===== config.mk =====
export PLATFORM = asap7
export DESIGN_NAME = spi_slave_core
export DESIGN_NICKNAME = d
export VERILOG_FILES = /design/src/rtl/spi_pkg.sv /design/src/rtl/spi_bit_sync.sv /design/src/rtl/spi_slave_core.sv
export SDC_FILE = /design/constraint.sdc
export NUM_CORES = 1
export LEC_CHECK = 0
export BUFFER_PORTS_ARGS = -buffer_cell BUFx2_ASAP7_75t_R
export CAP_MARGIN = 20
export CORE_AREA = 1 1 9.7 9.9
export CORNER = BC
export CTS_BUF_LIST = BUFx16f_ASAP7_75t_R
export CTS_CLUSTER_DIAMETER = 40
export DETAILED_ROUTE_END_ITERATION = 6
export DIE_AREA = 0 0 10.7 10.9
export PLACE_DENSITY = 0.68
export REMOVE_ABC_BUFFERS = 1
export SLEW_MARGIN = 20
export SYNTH_ARGS = -nofsm -noshare
export SYNTH_HDL_FRONTEND = slang
export SYNTH_HIERARCHICAL = 1
export SYNTH_MINIMUM_KEEP_SIZE = 0
export SYNTH_SLANG_ARGS = --single-unit

===== constraint.sdc =====
# times in ps, capacitances in fF
create_clock -name clk -period 480 [get_ports clk]
set_clock_uncertainty 10 [all_clocks]
set_input_delay 48 -clock clk [delete_from_list [all_inputs] [get_ports clk]]
set_output_delay 48 -clock clk [all_outputs]
set_load 5 [all_outputs]

===== src/rtl/spi_pkg.sv =====
// Shared types for the SPI target core: FSM state encoding and SPI mode bundle.
package spi_pkg;

  typedef enum logic [1:0] {
    IDLE   = 2'd0,
    LOAD   = 2'd1,
    ACTIVE = 2'd2
  } spi_slv_state_e;

  typedef struct packed {
    logic cpol;
    logic cpha;
  } spi_mode_t;

endpackage


===== src/rtl/spi_bit_sync.sv =====
// Multi-flop synchroniser for one asynchronous SPI pin, with a configurable reset level.
module spi_bit_sync #(
  parameter int unsigned STAGES  = 2,
  parameter bit          RST_VAL = 1'b0
) (
  input  logic clk,
  input  logic rst,
  input  logic d,
  output logic q
);

  logic [STAGES-1:0] sync_q;

  always_ff @(posedge clk) begin
    if (rst) sync_q <= {STAGES{RST_VAL}};
    else     sync_q <= {sync_q[STAGES-2:0], d};
  end

  assign q = sync_q[STAGES-1];

endmodule


===== src/rtl/spi_slave_core.sv =====
// SPI target: oversampled SCLK/CS_N/MOSI, MSB-first word deserialiser and MISO serialiser
// with a single-entry tx holding register behind a valid/ready port.
module spi_slave_core
  import spi_pkg::*;
#(
  parameter int unsigned DATA_W      = 8,
  parameter bit          CPOL        = 1'b0,
  parameter bit          CPHA        = 1'b0,
  parameter int unsigned SYNC_STAGES = 2
) (
  input  logic              clk,
  input  logic              rst,
  input  logic              sclk_i,
  input  logic              cs_n_i,
  input  logic              mosi_i,
  output logic              miso_o,
  output logic              miso_oe_o,
  input  logic [DATA_W-1:0] tx_data_i,
  input  logic              tx_valid_i,
  output logic              tx_ready_o,
  output logic [DATA_W-1:0] rx_data_o,
  output logic              rx_valid_o,
  output logic              underrun_o
);

  localparam spi_mode_t       MODE     = '{cpol: CPOL, cpha: CPHA};
  localparam int unsigned     CNT_W    = $clog2(DATA_W + 1);
  localparam logic [CNT_W-1:0] LAST_BIT = CNT_W'(DATA_W - 1);

  logic sclk_s, cs_n_s, mosi_s;
  logic sclk_q, cs_n_q;

  spi_bit_sync #(.STAGES(SYNC_STAGES), .RST_VAL(CPOL)) u_sync_sclk (
    .clk (clk), .rst (rst), .d (sclk_i), .q (sclk_s)
  );
  spi_bit_sync #(.STAGES(SYNC_STAGES), .RST_VAL(1'b1)) u_sync_cs_n (
    .clk (clk), .rst (rst), .d (cs_n_i), .q (cs_n_s)
  );
  spi_bit_sync #(.STAGES(SYNC_STAGES), .RST_VAL(1'b0)) u_sync_mosi (
    .clk (clk), .rst (rst), .d (mosi_i), .q (mosi_s)
  );

  spi_slv_state_e    state_q, state_d;
  logic [CNT_W-1:0]  bit_cnt_q;
  logic [DATA_W-1:0] shift_tx_q;
  logic [DATA_W-2:0] shift_rx_q;
  logic [DATA_W-1:0] tx_buf_q;
  logic [DATA_W-1:0] rx_word;
  logic              rx_done_q;

  logic lead_edge, trail_edge, sample_edge, shift_edge, cs_fall;
  logic load_word, word_done, sample_act, shift_act, accept;

  assign lead_edge   = (sclk_s != MODE.cpol) && (sclk_q == MODE.cpol);
  assign trail_edge  = (sclk_s == MODE.cpol) && (sclk_q != MODE.cpol);
  assign sample_edge = MODE.cpha ? trail_edge : lead_edge;
  assign shift_edge  = MODE.cpha ? lead_edge  : trail_edge;
  assign cs_fall     = !cs_n_s && cs_n_q;
  assign accept      = tx_valid_i && tx_ready_o;
  assign rx_word     = {shift_rx_q, mosi_s};

  always_ff @(posedge clk) begin
    if (rst) state_q <= IDLE;
    else     state_q <= state_d;
  end

  // Deselect has priority over any edge seen in the same cycle.
  always_comb begin
    state_d    = state_q;
    load_word  = 1'b0;
    word_done  = 1'b0;
    sample_act = 1'b0;
    shift_act  = 1'b0;
    unique case (state_q)
      IDLE: begin
        if (cs_fall) state_d = LOAD;
      end
      LOAD: begin
        if (cs_n_s) begin
          state_d = IDLE;
        end else begin
          state_d   = ACTIVE;
          load_word = 1'b1;
        end
      end
      ACTIVE: begin
        if (cs_n_s) begin
          state_d = IDLE;
        end else begin
          sample_act = sample_edge;
          shift_act  = shift_edge;
          if (sample_edge && (bit_cnt_q == LAST_BIT)) begin
            word_done = 1'b1;
            load_word = 1'b1;
          end
        end
      end
      default: state_d = IDLE;
    endcase
  end

  always_ff @(posedge clk) begin
    if (rst) begin
      sclk_q     <= CPOL;
      cs_n_q     <= 1'b1;
      bit_cnt_q  <= '0;
      shift_tx_q <= '0;
      shift_rx_q <= '0;
      tx_buf_q   <= '0;
      rx_done_q  <= 1'b0;
      miso_o     <= 1'b0;
      miso_oe_o  <= 1'b0;
      tx_ready_o <= 1'b1;
      rx_data_o  <= '0;
      rx_valid_o <= 1'b0;
      underrun_o <= 1'b0;
    end else begin
      sclk_q     <= sclk_s;
      cs_n_q     <= cs_n_s;
      miso_oe_o  <= (state_d != IDLE);
      rx_done_q  <= word_done;
      rx_valid_o <= rx_done_q;
      underrun_o <= load_word && tx_ready_o;

      // A load while the buffer is empty sees tx_ready_o=1 and sends all-ones.
      if (accept) begin
        tx_buf_q   <= tx_data_i;
        tx_ready_o <= 1'b0;
      end else if (load_word) begin
        tx_ready_o <= 1'b1;
      end

      if (load_word) begin
        shift_tx_q <= tx_ready_o ? '1 : tx_buf_q;
        if (!MODE.cpha) miso_o <= tx_ready_o ? 1'b1 : tx_buf_q[DATA_W-1];
      end else if (shift_act) begin
        if (MODE.cpha) begin
          miso_o     <= shift_tx_q[DATA_W-1];
          shift_tx_q <= {shift_tx_q[DATA_W-2:0], 1'b0};
        end else if (bit_cnt_q != '0) begin
          // Trailing edge right after a reload must keep the new MSB on the line.
          miso_o     <= shift_tx_q[DATA_W-2];
          shift_tx_q <= {shift_tx_q[DATA_W-2:0], 1'b0};
        end
      end

      if (sample_act) begin
        shift_rx_q <= rx_word[DATA_W-2:0];
        if (bit_cnt_q == LAST_BIT) begin
          rx_data_o <= rx_word;
          bit_cnt_q <= '0;
        end else begin
          bit_cnt_q <= bit_cnt_q + CNT_W'(1);
        end
      end else if (state_q != ACTIVE || cs_n_s) begin
        bit_cnt_q <= '0;
      end
    end
  end

endmodule


==> out/qor_table.md, run 1 <==
| Result | Reported |
|---|---|
| Critical path's most frequent cell | AOI21x1 |
| Max-slew violation count | 0 |
| Design Area, Final | 33.88 um^2 |
| Worst hold path class | flop to flop |
| Cell at the root of the clock tree | BUFx16f |
| Portion of the clock cycle consumed by the worst path in the final layout | 46.87% |
| Worst slack, placed | 256.0 ps |
| DRT Wirelength | 418 um |
| Core box area | 74.65 um^2 |
| Share of cells above drive strength 1 | 33.62% |
| Count of placed standard cells including taps | 292 |
| Hold violation total from the final report | 0 |
| Post-CTS setup-driven buffer insertion count | 0 |
| Total power per unit cell area | 9878 nW/um^2 |
| Largest cells by area after synthesis | DFFHQNx1 (50%), OA211x2 (10%), NAND2x1 (6.0%) |
| Setup Crit Path Kind | flop to flop |
| Number of different library cells in the post-synthesis netlist | 23 |
| Routed Antenna Nets | 0 |
| Commonest cells in the synthesized netlist | DFFHQNx1 (50), INVx1 (32), OA211x2 (25), NAND2x1 (20), AO21x1 (18) |
| Detailed-route vias per instance | 5.819 |
| Fin nets | 249 |
| First-pass GRT wire length | 727 um |
| Final Wtd Congestion | 0.5073 |
| Routed WL per cell | 1.398 um |
| Worst-path cell with the longest stage delay | AND5x2 |
| WP data required | 489 ps |
| Maximum buffer depth of the clock tree | 2 |
| DRC violations left | 0 |
| Cts hold-fix bufs | 0 |
| Crit path time final | 225.0 ps |
| Number of buffers and inverters on the critical path | 1 |
| Placed wire-length estimate | 290.9 um |
| Via count of the first global-routing pass | 1739 |
| Outcome | finished clean |
| Die H | 10.90 um |
| Chip Width | 10.70 um |
| Quantity of I/O buffers inserted on ports | 26 |
| CP Capture Type | flop |
| Fmax | 4445 MHz |
| Arrival time of data at the critical path endpoint | 234 ps |
| CP top delay family | compound AO/OA/AOI/OAI gates |
| Drt first-iter violations | 27 |
| Cell accounting for the most synthesized area | DFFHQNx1 |
| Sequential area share after synthesis | 50.18% |
| Initial core utilization | 38.93% |
| Clock slew at reported path FFs | 9 ps |
| Overall via count from detail_route | 1740 |
| Antenna diodes | 0 |
| CP peak stage delay | 52 ps |
| Clock latency at the later pin of the worst-skew pair | 32 ps |
| Cts repair resizes | 0 |
| Number of clock sinks seen by CTS | 50 |
| H-tree depth | 2 |
| Slew at the pin closest to its max-slew limit | 106.1 ps |
| Kind of start point of the critical path | flop |
| Global-route total usage across every layer | 4.813% |
| Unrepaired setup endpoints after global routing | no |
| Portion of synthesized cell area occupied by the leading cell type | 50.18% |
| Total die area | 116.6 um^2 |
| Overflow left after global routing | 0 |
| Largest net degree at the start of global routing | 26 |
| Worst IR Drop VDD | 3.230 mV |
| Row count | 32 |
| Static leakage | 0.02158 uW |
| Setup TNS | 0 ps |
| Number of warnings issued by yosys | 35 |
| Final cell count without fillers | 299 |
| Total setup violations reported at the end of the flow | 0 |
| Number of buffers created by CTS | 5 |
| Asr flop ratio synth | 0% |
| Max Cap Violations | 0 |
| CTS tree | done |
| Area of the mapped netlist | 29.06 um^2 |
| Number of top-level pins | 27 |
| Worst rel slew slack | 66.83% |
| Post-route setup slack | 255.0 ps |
| Yosys reg bits | 50 |
| Mean area per synthesized cell | 0.1384 um^2 |
| Top FF cell, synth | DFFHQNx1 |
| Chain of cells forming the critical path | INVx1 > AND5x2 > AOI21x1 > AO21x1 > AOI21x1 |
| Most frequently used cell type in the post-synthesis netlist | DFFHQNx1 |
| Area grow syn2layout | 16.61% |
| First-pass iteration count of the detailed router | 4 |
| Finished Core Util | 45.39% |
| Standard cell area after detailed placement | 32.19 um^2 |
| Gate Count Post-Synth | 210 |
| Max FO, Critical Path | 23 |
## worst paths after layout
check                                      to  slack, ps                             start  cells past startpoint
max                shift_tx_q[0]$_SDFFE_PP0P_        255             state_q[1]$_SDFF_PP0_                      5
min          u_sync_cs_n/sync_q[1]$_SDFF_PP1_         20  u_sync_cs_n/sync_q[0]$_SDFF_PP1_                      1
max reg2reg        shift_tx_q[0]$_SDFFE_PP0P_        255             state_q[1]$_SDFF_PP0_                      5
min reg2reg  u_sync_cs_n/sync_q[1]$_SDFF_PP1_         20  u_sync_cs_n/sync_q[0]$_SDFF_PP1_                      1
## sequential cells by signal (all words and copies together) (netlist names)
register and count:
sclk_q 1, miso_o 1, shift_tx_q 7, tx_ready_o 1, miso_oe_o 1, u_sync_cs_n/sync_q 2, rx_data_o 8, tx_buf_q 8
bit_cnt_q 4, underrun_o 1, state_q 2, rx_done_q 1, shift_rx_q 7, rx_valid_o 1, cs_n_q 1, u_sync_mosi/sync_q 2
u_sync_sclk/sync_q 2
## stage by stage
step	total power [uW]	hold slack, ps
floorplan	180.6	20.28
global placement	185.9	20.64
detailed placement	186.1	21.09
CTS	336.1	18.76
global route	341.2	18.33
finish	334.7	19.84
## cells by family after synthesis
kind of cell	count (synthesis)	share of synthesized area, %
AOI/OAI and AO/OA	53	20.87
xor gates and xnor gates	2	1.104
buffers and inverters	42	7.376
DFF	50	50.18
and+or+nand+nor	63	20.47
## cell type report
cell class | instances | area [um^2]
clock buffers | 5 | 1.604
clock inverters | 2 | 0.08748
fillers | 376 | 40.77
inverters | 34 | 1.516
multi-input cells | 118 | 12.33
flip-flops and latches | 50 | 14.58
well taps | 64 | 1.866
repair buffers | 26 | 1.895
## worst register-to-register path, stage by stage, from the launching register on
cell      delay (ps)
DFFHQNx1          51
INVx1             18
AND5x2            53
AOI21x1           45
AO21x1            29
AOI21x1            8
## power by group
part	internal (uW)	switching, uW
logic	7.99	8.52
registers	163	3.06
clock network	95.8	56.7
total	266	68.3
## routing by layer
| metal | GRT usage, % | wire, um |
|---|---|---|
| M2 | 11.19 | 179 |
| M3 | 8.190 | 188 |
| M4 | 2.658 | 35 |
| M5 | 1.840 | 15 |
| M6 | 0 | 0 |
| M7 | 0 | 0 |
## layout by cell type, fill, tap and decap left out, types with 4 or more instances in the layout
cell,n
OR2x2,4
AO21x1,18
AND2x2,10
OA211x2,25
BUFx2,26
NAND2x1,20
OR3x1,4
DFFHQNx1,50
NOR2x1,6
AND3x1,11
AOI211x1,7
BUFx16f,5
INVx1,34
No activity file was read; power rests on OpenSTA's default activity.
==> run 2: changes to the inputs <==
--- a/config.mk
+++ b/config.mk
@@ -13,7 +13,7 @@
 export CTS_CLUSTER_DIAMETER = 40
 export DETAILED_ROUTE_END_ITERATION = 6
 export DIE_AREA = 0 0 10.7 10.9
-export PLACE_DENSITY = 0.68
+export PLACE_DENSITY = 0.7
 export REMOVE_ABC_BUFFERS = 1
 export SLEW_MARGIN = 20
 export SYNTH_ARGS = -nofsm -noshare
==> constraint.sdc (replaced) <==
# times in ps, capacitances in fF
create_clock -name clk -period 185 [get_ports clk]
set_clock_uncertainty 10 [all_clocks]
set_input_delay 18.5 -clock clk [delete_from_list [all_inputs] [get_ports clk]]
set_output_delay 18.5 -clock clk [all_outputs]
set_load 5 [all_outputs]
==> run 2 against run 1 <==
Register-to-register slack worse by 250 ps. Sequential share of layout area fell by 2.8 points. First-iteration DRC count rose by 74%. Count of clock-buffer cells in the layout unchanged. Critical path type unchanged. Largest power group unchanged.
==> out/qor_table.md, run 2 (same netlist as run 1, synthesis figures left out) <==
| Result | Reported |
|---|---|
| Top flop regs | rx_data_o (8), tx_buf_q (8) |
| Placed wire-length estimate | 304.8 um |
| Drt first-iter violations | 47 |
| Count of placed standard cells including taps | 305 |
| Max Cap Violations | 0 |
| Final Wtd Congestion | 0.5185 |
| Most common cell after layout, fill and taps aside | DFFHQNx1 |
| Total die area | 116.6 um^2 |
| GR M2 Demand/Resource | 11.41% |
| Hold path cells | 3 |
| Cell at the root of the clock tree | BUFx16f |
| Hold violation total from the final report | 0 |
| Hold path start | mosi_i |
| Initial core utilization | 38.93% |
| Final hold slack | 2.040 ps |
| Total chip power | 887.6 uW |
| Outcome | finished clean |
| Row count | 32 |
| Antenna diodes | 0 |
| Number of clock sinks seen by CTS | 50 |
| Setup Crit Path Kind | flop to flop |
| Commonest non-fill, non-tap cells in the layout | DFFHQNx1 (50), BUFx2 (39), INVx1 (31) |
| Area taken by flip-flops and latches | 14.58 um^2 |
| Worst rel slew slack | 68.08% |
| First-pass iteration count of the detailed router | 3 |
| Quantity of I/O buffers inserted on ports | 26 |
| Overall via count from detail_route | 1804 |
| Static leakage | 0.02403 uW |
| Slew at the pin closest to its max-slew limit | 102.2 ps |
| Detailed-route vias per instance | 5.517 |
| Arrival time of data at the critical path endpoint | 188 ps |
| Fmax | 5585 MHz |
| Share of cells above drive strength 1 | 41.83% |
| M4 global-route usage | 2.374% |
| Total setup violations reported at the end of the flow | 0 |
| Crit path time final | 179.0 ps |
| Unrepaired setup endpoints after global routing | no |
| Via count of the first global-routing pass | 1730 |
| DRT Wirelength | 432 um |
| Number of top-level pins | 27 |
| Max FO, Critical Path | 7 |
| Worst IR Drop VDD | 7.642 mV |
| Length of routed wiring on M2 | 189 um |
| DRC violations left | 0 |
| CP Capture Type | flop |
| Standard cell area after detailed placement | 33.39 um^2 |
| Portion of the clock cycle consumed by the worst path in the final layout | 96.78% |
| Maximum buffer depth of the clock tree | 2 |
| Worst slack, placed | 2.043 ps |
| Core box area | 74.65 um^2 |
| Area grow syn2layout | 24.79% |
| Reg-to-reg critical path endpoint | shift_tx_q[5]$_SDFFE_PP0P_ |
| Detail Route M3 WL | 193 um |
| Most Used Layer, Global Route | M2 |
| Layout fillers | 361 |
| H-tree depth | 2 |
| Worst hold path class | input port to flop |
| Chip Width | 10.70 um |
| Max-slew violation count | 0 |
| Final cell count without fillers | 327 |
| Length of routed M4 wiring | 35 um |
| WP data required | 194 ps |
| Routed WL per cell | 1.321 um |
| Largest net degree at the start of global routing | 26 |
| M3 usage | 8.529% |
| Overflow left after global routing | 0 |
| Global-route total usage across every layer | 4.858% |
| Number of buffers created by CTS | 5 |
| CTS tree | done |
| Die H | 10.90 um |
| First-pass GRT wire length | 746 um |
| Routed Antenna Nets | 0 |
| Multi-input gate area in the final layout | 12.33 um^2 |
| Destination of the worst hold path | u_sync_mosi/sync_q[0]$_SDFF_PP0_ |
| CP peak stage delay | 45 ps |
| Clock slew at reported path FFs | 9 ps |
| Clock latency at the later pin of the worst-skew pair | 32 ps |
| Worst-path cell with the longest stage delay | OR5x2 |
| Design Area, Final | 36.26 um^2 |
| Reg-to-reg slack, setup | 6 ps |
| Chain of cells forming the critical path | OR2x2 > OR5x2 > AND2x2 > AO21x1 > AOI211x1 |
| Total power per unit cell area | 24480 nW/um^2 |
| R2R Path Start | sclk_q$_SDFF_PP0_ |
| Kind of start point of the critical path | flop |
| Post-route setup slack | 5.950 ps |
| Fin nets | 277 |
| Path depth of the worst reg2reg path | 5 |
run 2: what timing repair did:
item / in CTS / in global routing
cloned: 0 / 0
hold buffers: 13 / 0
endpoints found under the hold margin: 13 / 0
gates resized for setup: 0 / 1
pin swaps: 1 / 2
endpoints found under the setup margin: 6 / 4
setup buffers: 0 / 2
run 2: where the power goes:
| part | internal, uW | total [uW] | switching, uW |
|---|---|---|---|
| clock network | 251 | 404 | 153 |
| registers | 422 | 428 | 6.19 |
| logic | 29.4 | 56.0 | 26.6 |
run 2: layer usage:
| layer | part of all wire [%] | vias to the layer above |
|---|---|---|
| M1 | - | 806 |
| M2 | 44 | 916 |
| M3 | 45 | 67 |
| M4 | 8.1 | 15 |
| M5 | 3.0 | 0 |
| M6 | 0 | 0 |
| M7 | 0 | - |
run 2: through the flow:
step           util, %  setup TNS (ps)
2_1_floorplan        -          -233.2
3_3_place_gp     44.73               0
3_5_place_dp     44.73               0
4_1_cts          48.32               0
5_1_grt          48.57               0
6_report         48.57               0
run 2: layout make-up:
cell class,count,share of cell area (%)
repair buffers,54,11.62
well taps,64,5.147
flip-flops and latches,50,40.21
clock inverters,2,0.3619
clock buffers,5,4.423
multi-input cells,118,34.02
inverters,34,4.222
run 2: worst max path at each step:
| stage | slack (ps) | to | from |
|---|---|---|---|
| after floorplan | -22 | shift_tx_q[0]$_SDFFE_PP0P_ | u_sync_cs_n/sync_q[1]$_SDFF_PP1_ |
| after global placement | 3 | shift_tx_q[5]$_SDFFE_PP0P_ | u_sync_sclk/sync_q[1]$_SDFF_PP0_ |
| after detailed placement | 2 | shift_tx_q[3]$_SDFFE_PP0P_ | u_sync_sclk/sync_q[1]$_SDFF_PP0_ |
| after CTS | 5 | miso_o$_SDFFE_PP0P_ | u_sync_sclk/sync_q[1]$_SDFF_PP0_ |
| after global routing | 0.2 | shift_tx_q[5]$_SDFFE_PP0P_ | sclk_q$_SDFF_PP0_ |
| final | 6 | shift_tx_q[5]$_SDFFE_PP0P_ | sclk_q$_SDFF_PP0_ |
run 2: critical path: cells and delay by family (launching register included):
kind	cells	cell delay (ps)
AOI/OAI and AO/OA	2	27
DFF	1	43
and+or+nand+nor	3	87
